$ cat src/rtl/uart_cmd_assembler_pkg.sv
// Shared opcode, FSM state and error-code definitions for the UART command assembler.
// UART_CMD_CHECKSUM_EN adds the CSUM state.
package uart_apb_pkg;

    localparam logic [7:0] OP_WR = 8'hA5;
    localparam logic [7:0] OP_RD = 8'h5A;

    typedef enum logic [2:0] {
        S_IDLE  = 3'd0,
        S_ADDR  = 3'd1,
        S_DATA  = 3'd2,
`ifdef UART_CMD_CHECKSUM_EN
        S_CSUM  = 3'd3,
`endif
        S_ISSUE = 3'd4
    } state_e;

    typedef enum logic [2:0] {
        ERR_NONE   = 3'd0,
        BAD_OPCODE = 3'd1,
        TIMEOUT    = 3'd2,
        CHECKSUM   = 3'd3,
        OVERRUN    = 3'd4
    } err_e;

endpackage

$ cat src/rtl/uart_cmd_assembler_if.sv
// Byte-in / request-out / error-strobe bundle for the UART command assembler.
// master = the assembler, slave = the side feeding bytes and consuming requests.
interface uart_cmd_assembler_if #(
    parameter int unsigned ADDR_BYTES = 2,
    parameter int unsigned DATA_BYTES = 4
);
    logic [7:0]              rx_data;
    logic                    rx_valid;
    logic                    req_valid;
    logic                    req_ready;
    logic                    req_write;
    logic [8*ADDR_BYTES-1:0] req_addr;
    logic [8*DATA_BYTES-1:0] req_wdata;
    logic                    err_valid;
    logic [2:0]              err_code;
    logic                    busy;

    modport master (
        input  rx_data, rx_valid, req_ready,
        output req_valid, req_write, req_addr, req_wdata, err_valid, err_code, busy
    );

    modport slave (
        output rx_data, rx_valid, req_ready,
        input  req_valid, req_write, req_addr, req_wdata, err_valid, err_code, busy
    );
endinterface

$ cat src/rtl/uart_cmd_assembler_rx_timeout_cnt.sv
// Inter-byte idle counter; expired marks the TIMEOUT_CYC-th consecutive idle cycle
// unless a byte (clear) arrives in that same cycle.
module rx_timeout_cnt #(
    parameter int unsigned TIMEOUT_CYC = 1024
) (
    input  logic clk,
    input  logic rst,
    input  logic enable,
    input  logic clear,
    output logic expired
);
    localparam int unsigned W = $clog2(TIMEOUT_CYC + 1);

    logic [W-1:0] cnt_q, cnt_d;

    always_comb begin
        cnt_d = cnt_q;
        if (clear || !enable) begin
            cnt_d = '0;
        end else if (cnt_q != W'(TIMEOUT_CYC)) begin
            cnt_d = cnt_q + W'(1);
        end
    end

    always_ff @(posedge clk or negedge rst) begin
        if (!rst) begin
            cnt_q <= '0;
        end else begin
            cnt_q <= cnt_d;
        end
    end

    assign expired = enable && !clear && (cnt_q == W'(TIMEOUT_CYC - 1));

endmodule

$ cat src/rtl/uart_cmd_assembler.sv
// Assembles opcode/address/data byte frames from the UART into read/write requests.
// Optional trailing XOR checksum byte enabled by UART_CMD_CHECKSUM_EN.
module uart_cmd_assembler
    import uart_apb_pkg::*;
#(
    parameter int unsigned ADDR_BYTES  = 2,
    parameter int unsigned DATA_BYTES  = 4,
    parameter int unsigned TIMEOUT_CYC = 1024
) (
    input  logic                 clk,
    input  logic                 rst,
    uart_cmd_assembler_if.master bus
);
    localparam int unsigned AW    = 8 * ADDR_BYTES;
    localparam int unsigned DW    = 8 * DATA_BYTES;
    localparam int unsigned MAXB  = (ADDR_BYTES > DATA_BYTES) ? ADDR_BYTES : DATA_BYTES;
    localparam int unsigned CNT_W = $clog2(MAXB + 1);
`ifdef UART_CMD_CHECKSUM_EN
    localparam state_e S_TAIL = S_CSUM;
`else
    localparam state_e S_TAIL = S_ISSUE;
`endif

    state_e           state_q, state_d;
    logic [CNT_W-1:0] cnt_q, cnt_d;
    logic             write_q, write_d;
    logic [AW-1:0]    addr_q, addr_d;
    logic [DW-1:0]    wdata_q, wdata_d;
    logic             req_valid_q, req_valid_d;
    logic             busy_q, busy_d;
    logic             err_valid_q, err_valid_d;
    err_e             err_code_q, err_code_d;
    logic             take_op;
    logic             tmo_en;
    logic             expired;
`ifdef UART_CMD_CHECKSUM_EN
    logic [7:0]       xor_q, xor_d;
`endif

    always_comb begin
        tmo_en = (state_q == S_ADDR) || (state_q == S_DATA);
`ifdef UART_CMD_CHECKSUM_EN
        if (state_q == S_CSUM) tmo_en = 1'b1;
`endif
    end

    rx_timeout_cnt #(.TIMEOUT_CYC(TIMEOUT_CYC)) u_rx_timeout_cnt (
        .clk     (clk),
        .rst     (rst),
        .enable  (tmo_en),
        .clear   (bus.rx_valid),
        .expired (expired)
    );

    always_comb begin
        state_d     = state_q;
        cnt_d       = cnt_q;
        write_d     = write_q;
        addr_d      = addr_q;
        wdata_d     = wdata_q;
        err_valid_d = 1'b0;
        err_code_d  = err_code_q;
        take_op     = 1'b0;
`ifdef UART_CMD_CHECKSUM_EN
        xor_d       = xor_q;
`endif

        case (state_q)
            S_IDLE: begin
`ifdef UART_CMD_CHECKSUM_EN
                xor_d = '0;
`endif
                take_op = bus.rx_valid;
            end
            S_ADDR: begin
                if (bus.rx_valid) begin
                    addr_d = (addr_q << 8) | AW'(bus.rx_data);
`ifdef UART_CMD_CHECKSUM_EN
                    xor_d = xor_q ^ bus.rx_data;
`endif
                    if (cnt_q == CNT_W'(ADDR_BYTES - 1)) begin
                        cnt_d   = '0;
                        state_d = write_q ? S_DATA : S_TAIL;
                    end else begin
                        cnt_d = cnt_q + CNT_W'(1);
                    end
                end else if (expired) begin
                    err_valid_d = 1'b1;
                    err_code_d  = TIMEOUT;
                    cnt_d       = '0;
                    state_d     = S_IDLE;
                end
            end
            S_DATA: begin
                if (bus.rx_valid) begin
                    wdata_d = (wdata_q << 8) | DW'(bus.rx_data);
`ifdef UART_CMD_CHECKSUM_EN
                    xor_d = xor_q ^ bus.rx_data;
`endif
                    if (cnt_q == CNT_W'(DATA_BYTES - 1)) begin
                        cnt_d   = '0;
                        state_d = S_TAIL;
                    end else begin
                        cnt_d = cnt_q + CNT_W'(1);
                    end
                end else if (expired) begin
                    err_valid_d = 1'b1;
                    err_code_d  = TIMEOUT;
                    cnt_d       = '0;
                    state_d     = S_IDLE;
                end
            end
`ifdef UART_CMD_CHECKSUM_EN
            S_CSUM: begin
                if (bus.rx_valid) begin
                    cnt_d = '0;
                    if (bus.rx_data == xor_q) begin
                        state_d = S_ISSUE;
                    end else begin
                        err_valid_d = 1'b1;
                        err_code_d  = CHECKSUM;
                        state_d     = S_IDLE;
                    end
                end else if (expired) begin
                    err_valid_d = 1'b1;
                    err_code_d  = TIMEOUT;
                    cnt_d       = '0;
                    state_d     = S_IDLE;
                end
            end
`endif
            S_ISSUE: begin
                // A byte on the handshake cycle is already the next frame's opcode.
                if (bus.req_ready) begin
                    state_d = S_IDLE;
                    take_op = bus.rx_valid;
                end else if (bus.rx_valid) begin
                    err_valid_d = 1'b1;
                    err_code_d  = OVERRUN;
                end
            end
            default: begin
                state_d = S_IDLE;
                cnt_d   = '0;
            end
        endcase

        if (take_op) begin
            if ((bus.rx_data == OP_WR) || (bus.rx_data == OP_RD)) begin
                write_d = (bus.rx_data == OP_WR);
                addr_d  = '0;
                wdata_d = '0;
                cnt_d   = '0;
                state_d = S_ADDR;
`ifdef UART_CMD_CHECKSUM_EN
                xor_d   = bus.rx_data;
`endif
            end else begin
                err_valid_d = 1'b1;
                err_code_d  = BAD_OPCODE;
                state_d     = S_IDLE;
            end
        end

        req_valid_d = (state_d == S_ISSUE);
        busy_d      = (state_d != S_IDLE);
    end

    always_ff @(posedge clk or negedge rst) begin
        if (!rst) begin
            state_q     <= S_IDLE;
            cnt_q       <= '0;
            write_q     <= 1'b0;
            addr_q      <= '0;
            wdata_q     <= '0;
            req_valid_q <= 1'b0;
            busy_q      <= 1'b0;
            err_valid_q <= 1'b0;
            err_code_q  <= ERR_NONE;
`ifdef UART_CMD_CHECKSUM_EN
            xor_q       <= '0;
`endif
        end else begin
            state_q     <= state_d;
            cnt_q       <= cnt_d;
            write_q     <= write_d;
            addr_q      <= addr_d;
            wdata_q     <= wdata_d;
            req_valid_q <= req_valid_d;
            busy_q      <= busy_d;
            err_valid_q <= err_valid_d;
            err_code_q  <= err_code_d;
`ifdef UART_CMD_CHECKSUM_EN
            xor_q       <= xor_d;
`endif
        end
    end

    assign bus.req_valid = req_valid_q;
    assign bus.req_write = write_q;
    assign bus.req_addr  = addr_q;
    assign bus.req_wdata = wdata_q;
    assign bus.err_valid = err_valid_q;
    assign bus.err_code  = err_code_q;
    assign bus.busy      = busy_q;

endmodule

$ cat src/flat_wrapper.sv
// flat-port wrapper written by rule: the top's interface ports become plain ports
module uart_cmd_assembler_flat import uart_apb_pkg::*;
#(
    parameter int unsigned ADDR_BYTES  = 2,
    parameter int unsigned DATA_BYTES  = 4,
    parameter int unsigned TIMEOUT_CYC = 1024
)
  (clk, rst, bus_rx_data, bus_rx_valid, bus_req_ready, bus_req_valid, bus_req_write, bus_req_addr, bus_req_wdata, bus_err_valid, bus_err_code, bus_busy);
  uart_cmd_assembler_if #(.ADDR_BYTES(ADDR_BYTES), .DATA_BYTES(DATA_BYTES)) bus_i ();
  input  logic clk;
  input  logic rst;
  input wire logic [$bits(bus_i.rx_data)-1:0] bus_rx_data;
  input wire logic [$bits(bus_i.rx_valid)-1:0] bus_rx_valid;
  input wire logic [$bits(bus_i.req_ready)-1:0] bus_req_ready;
  output wire logic [$bits(bus_i.req_valid)-1:0] bus_req_valid;
  output wire logic [$bits(bus_i.req_write)-1:0] bus_req_write;
  output wire logic [$bits(bus_i.req_addr)-1:0] bus_req_addr;
  output wire logic [$bits(bus_i.req_wdata)-1:0] bus_req_wdata;
  output wire logic [$bits(bus_i.err_valid)-1:0] bus_err_valid;
  output wire logic [$bits(bus_i.err_code)-1:0] bus_err_code;
  output wire logic [$bits(bus_i.busy)-1:0] bus_busy;
  assign bus_i.rx_data = bus_rx_data;
  assign bus_i.rx_valid = bus_rx_valid;
  assign bus_i.req_ready = bus_req_ready;
  assign bus_req_valid = bus_i.req_valid;
  assign bus_req_write = bus_i.req_write;
  assign bus_req_addr = bus_i.req_addr;
  assign bus_req_wdata = bus_i.req_wdata;
  assign bus_err_valid = bus_i.err_valid;
  assign bus_err_code = bus_i.err_code;
  assign bus_busy = bus_i.busy;
  uart_cmd_assembler #(.ADDR_BYTES(ADDR_BYTES), .DATA_BYTES(DATA_BYTES), .TIMEOUT_CYC(TIMEOUT_CYC)) u_core (.clk(clk), .rst(rst), .bus(bus_i));
endmodule
$ cat config.mk
export PLATFORM = ihp-sg13g2
export DESIGN_NAME = uart_cmd_assembler_flat
export DESIGN_NICKNAME = d
export VERILOG_FILES = /design/src/rtl/uart_cmd_assembler_pkg.sv /design/src/rtl/uart_cmd_assembler_if.sv /design/src/rtl/uart_cmd_assembler_rx_timeout_cnt.sv /design/src/rtl/uart_cmd_assembler.sv /design/src/flat_wrapper.sv
export SDC_FILE = /design/constraint.sdc
export NUM_CORES = 1
export LEC_CHECK = 0
export BUFFER_PORTS_ARGS = -buffer_cell sg13g2_buf_4
export CORE_ASPECT_RATIO = 0.75
export CORE_MARGIN = 24
export CORE_UTILIZATION = 31
export CTS_BUF_LIST = sg13g2_buf_8
export DETAILED_ROUTE_END_ITERATION = 8
export GPL_TIMING_DRIVEN = 0
export PLACE_DENSITY = 0.51
export SYNTH_ARGS = -nofsm -noshare
export SYNTH_HDL_FRONTEND = slang
export SYNTH_SLANG_ARGS = --single-unit
export TNS_END_PERCENT = 100
$ cat constraint.sdc
create_clock -name clk -period 1.3 [get_ports clk]
set_input_delay 0.065 -clock clk [delete_from_list [all_inputs] [get_ports clk]]
set_output_delay 0.065 -clock clk [all_outputs]
set_load 0.01 [all_outputs]
==> metrics.yaml <==
status:
  outcome: "complete, but fails checks"
  violations: "fanout limit"
floorplanning:
  dieArea_um2: 34700
  tap_cells: 0
  die_y_um: 167
  initial_utilization_pct: 32.7
  die_w_um: 207
  core_um2: 18000
  rows: 30
  pin_count: 67
synth:
  synthSimpleGateAreaFrac_pct: 23.6
  synth_compound_area_share_pct: 11.0
  synth-seq-cells: 71
  synthXorXnorAreaFrac_pct: 2.71
  synth-main-ff-cell: "dfrbpq_1"
  yosysWarningCount: 1
  seq_area_frac_synth_pct: 59.0
  netlist_instances: 349
  syn-mean-instance-area_um2: 16.9
  ys_types: 27
  synth_comb_area_leader: "simple AND/OR/NAND/NOR gates"
  syn-num-nets: 361
  syn-cell-area_um2: 5900
  synthMuxAreaShare_pct: 0.308
setup_path:
  crit_type: "reg2reg"
  worstPathArrival_ps: 1330
  crit_fanout: 6
  start_kind: "register"
  r2r_slack_ps: 80
  timing.rr.end: "u_core.cnt_q[2]"
  cp_data_required_time_ps: 1410
  r2r_start: "u_core.state_q[0]"
  reg2reg_depth: 7
  endpoint_kind: "register"
hold_path:
  min_from: "bus_rx_data[2]"
  whs_path_depth: 3
  worst_hold_path_type: "in2reg"
  whs_endpoint: "u_core.bus.req_wdata[2]"
timing:
  drv_fanout: 1
  max_freq_ghz: 0.820
  maxSlewHeadroom_pct: 89.3
  tightest_slew_ps: 268
  period_share_pct: 93.8
  setup_viol: 0
  timing.final.max_slew_violations: 0
  setup_tns_ps: 0
  hold_viol_final: 0
  period_needed_ps: 1220
  holdWs_ps: 20.4
  clock_skew_ps: 3.58
routing:
  dr.pass1.iters: 4
  finalWirelength_mm: 13.7
  ant_nets: 0
  drc: 0
  metal2Wirelength_mm: 6.87
  wl_metal3_mm: 6.54
  drt-initial-drc-count: 191
  vias: 2840
  viasPerCell: 5.90
  wl_per_cell_um: 28.4
  route.metal4.wl_um: 190
pwr:
  total_power_w: 0.00642
  p_per_area_nw_per_um2: 828
  ir_worst_vdd_mv: 20.9
  switchingPower_w: 0.00129
  power.leakage_nw: 684
  p_comb_share_pct: 16.0
  p_clk_share_pct: 24.9
  internal_power_w: 0.00513
  pwr-share-seq_pct: 59.1
  switching_share_pct: 20.2
placement:
  port_buffers: 65
  dp_cells: 442
  gp_congestion: 0.484
  dp_hpwl_mm: 10.3
layout:
  layout_common_cells: "nand2_1 (102), buf_4 (72), dfrbpq_1 (69)"
  fillers: 1141
  drive_gt1_share_pct: 24.1
  fin_cells: 481
  utilization_pct: 43.0
  layout.nets: 486
  layout_commonest_cell: "nand2_1"
  syn2layout_area_growth_pct: 31.4
  diodes: 0
global_routing:
  grt_pass1_wl_mm: 21.0
  grt_max_degree: 17
  grt_pass1_vias: 2977
  grt_use_total_pct: 5.46
  overflow: 0
  antenna_found_initial: 0
clock_tree:
  cts_tree: "built"
  cts-root-buf: "buf_8"
  clkLatencyLatePin_ps: 230
  cts_buffers: 17
  htree_levels: 4
  clkTransAtPathRegs_ps: 30
  cts.sinks: 71
  cts.path.max_buffers: 2
job:
  maxCapViolCount: 0
==> critical path: stages, from the launching register on <==
cell and delay, ps:
dfrbpq_2 200, xnor2_1 120, or3_1 240, buf_8 110, nor4_2 140, buf_8 120
or3_1 90, o21ai_1 70
==> Yosys cell counts, types with 3 or more instances <==
master,n,area (µm²)
xor2_1,5,72.6
or2_1,5,45.4
dfrbpq_1,71,3480
o21ai_1,10,90.7
inv_1,8,43.5
nand3b_1,3,38.1
nand2_1,103,748
and2_1,5,45.4
nor2b_1,4,36.3
nor4_1,6,65.3
xnor2_1,6,87.1
and4_1,3,43.5
a21oi_1,53,481
nand2b_1,6,54.4
buf_2,8,72.6
nand3_1,4,36.3
nand4_1,4,43.5
buf_1,10,72.6
or3_1,4,50.8
nor3_1,3,27.2
nor2_1,17,123
a22oi_1,6,65.1
==> what timing repair did <==
action / in CTS / in global routing
setup endpoints to repair: 49 / 50
hold buffers: 1 / 0
setup buffers: 5 / 8
pin swaps: 3 / 5
endpoints found under the hold margin: 1 / 0
resized for setup: 15 / 19
==> cells by family after synthesis <==
kind of cell           after synthesis
AO/OA/AOI/OAI                       70
XOR/XNOR                            11
buffers and inverters               27
flip-flops                          71
multiplexers                         1
AND/OR/NAND/NOR                    169
==> worst max-delay path by stage <==
stage | from | end | slack [ps] | cells after the start
2_1_floorplan | u_core.state_q[1] | u_core.bus.err_code[2] | 200 | 6
3_3_place_gp | u_core.state_q[1] | u_core.bus.err_code[2] | -210 | 6
3_5_place_dp | u_core.state_q[1] | u_core.bus.err_code[2] | -320 | 7
4_1_cts | u_core.bus.req_valid | u_core.bus.req_addr[5] | -20 | 7
5_1_grt | u_core.bus.req_valid | u_core.bus.req_wdata[19] | -20 | 8
6_report | u_core.state_q[0] | u_core.cnt_q[2] | 80 | 7
==> area by class of cell <==
| type | count | area (µm²) | share of cell area (%) |
|---|---|---|---|
| flip-flops and latches | 71 | 3480 | 44.9 |
| multi-input cells | 251 | 2230 | 28.8 |
| repair buffers | 107 | 1380 | 17.8 |
| clock buffers | 17 | 401 | 5.17 |
| plain buffers | 18 | 167 | 2.15 |
| clock inverters | 9 | 49.0 | 0.632 |
| inverters | 8 | 43.5 | 0.562 |
==> per-layer routing <==
| metal | vias up | global-route usage (%) | part of all wire (%) |
|---|---|---|---|
| Metal1 | 1473 | - | - |
| Metal2 | 1330 | 12.3 | 50 |
| Metal3 | 34 | 9.69 | 48 |
| Metal4 | 3 | 0.0251 | 1.4 |
| Metal5 | - | 0 | 0.36 |
==> per-stage QoR <==
step,worst slack (ps),cell area [µm²]
after floorplan,195,5900
after global placement,-209,6840
after detailed placement,-319,7050
after CTS,-17.1,7600
after global routing,-18.4,7750
final,80.3,7750
==> state kept, by name, summed over array words and instances (netlist names) <==
name	flops
u_core.bus.req_addr	16
u_core.bus.err_valid	1
u_core.bus.err_code	3
u_core.bus.req_write	1
u_core.bus.req_wdata	32
u_core.bus.req_valid	1
u_core.cnt_q	3
u_core.state_q	2
u_core.u_rx_timeout_cnt.cnt_q	11
u_core.bus.busy	1
==> power groups by stage <==
stage,clock [W],sequential [W],combinational (W)
after CTS,0.00164,0.00380,0.00105
after global routing,0.00175,0.00385,0.00113
after global placement,0,0.00382,0.00103
after detailed placement,0,0.00383,0.00104
after floorplan,0,0.00384,0.000315
final,0.00160,0.00379,0.00103
No activity file was read; power rests on OpenSTA's default activity.
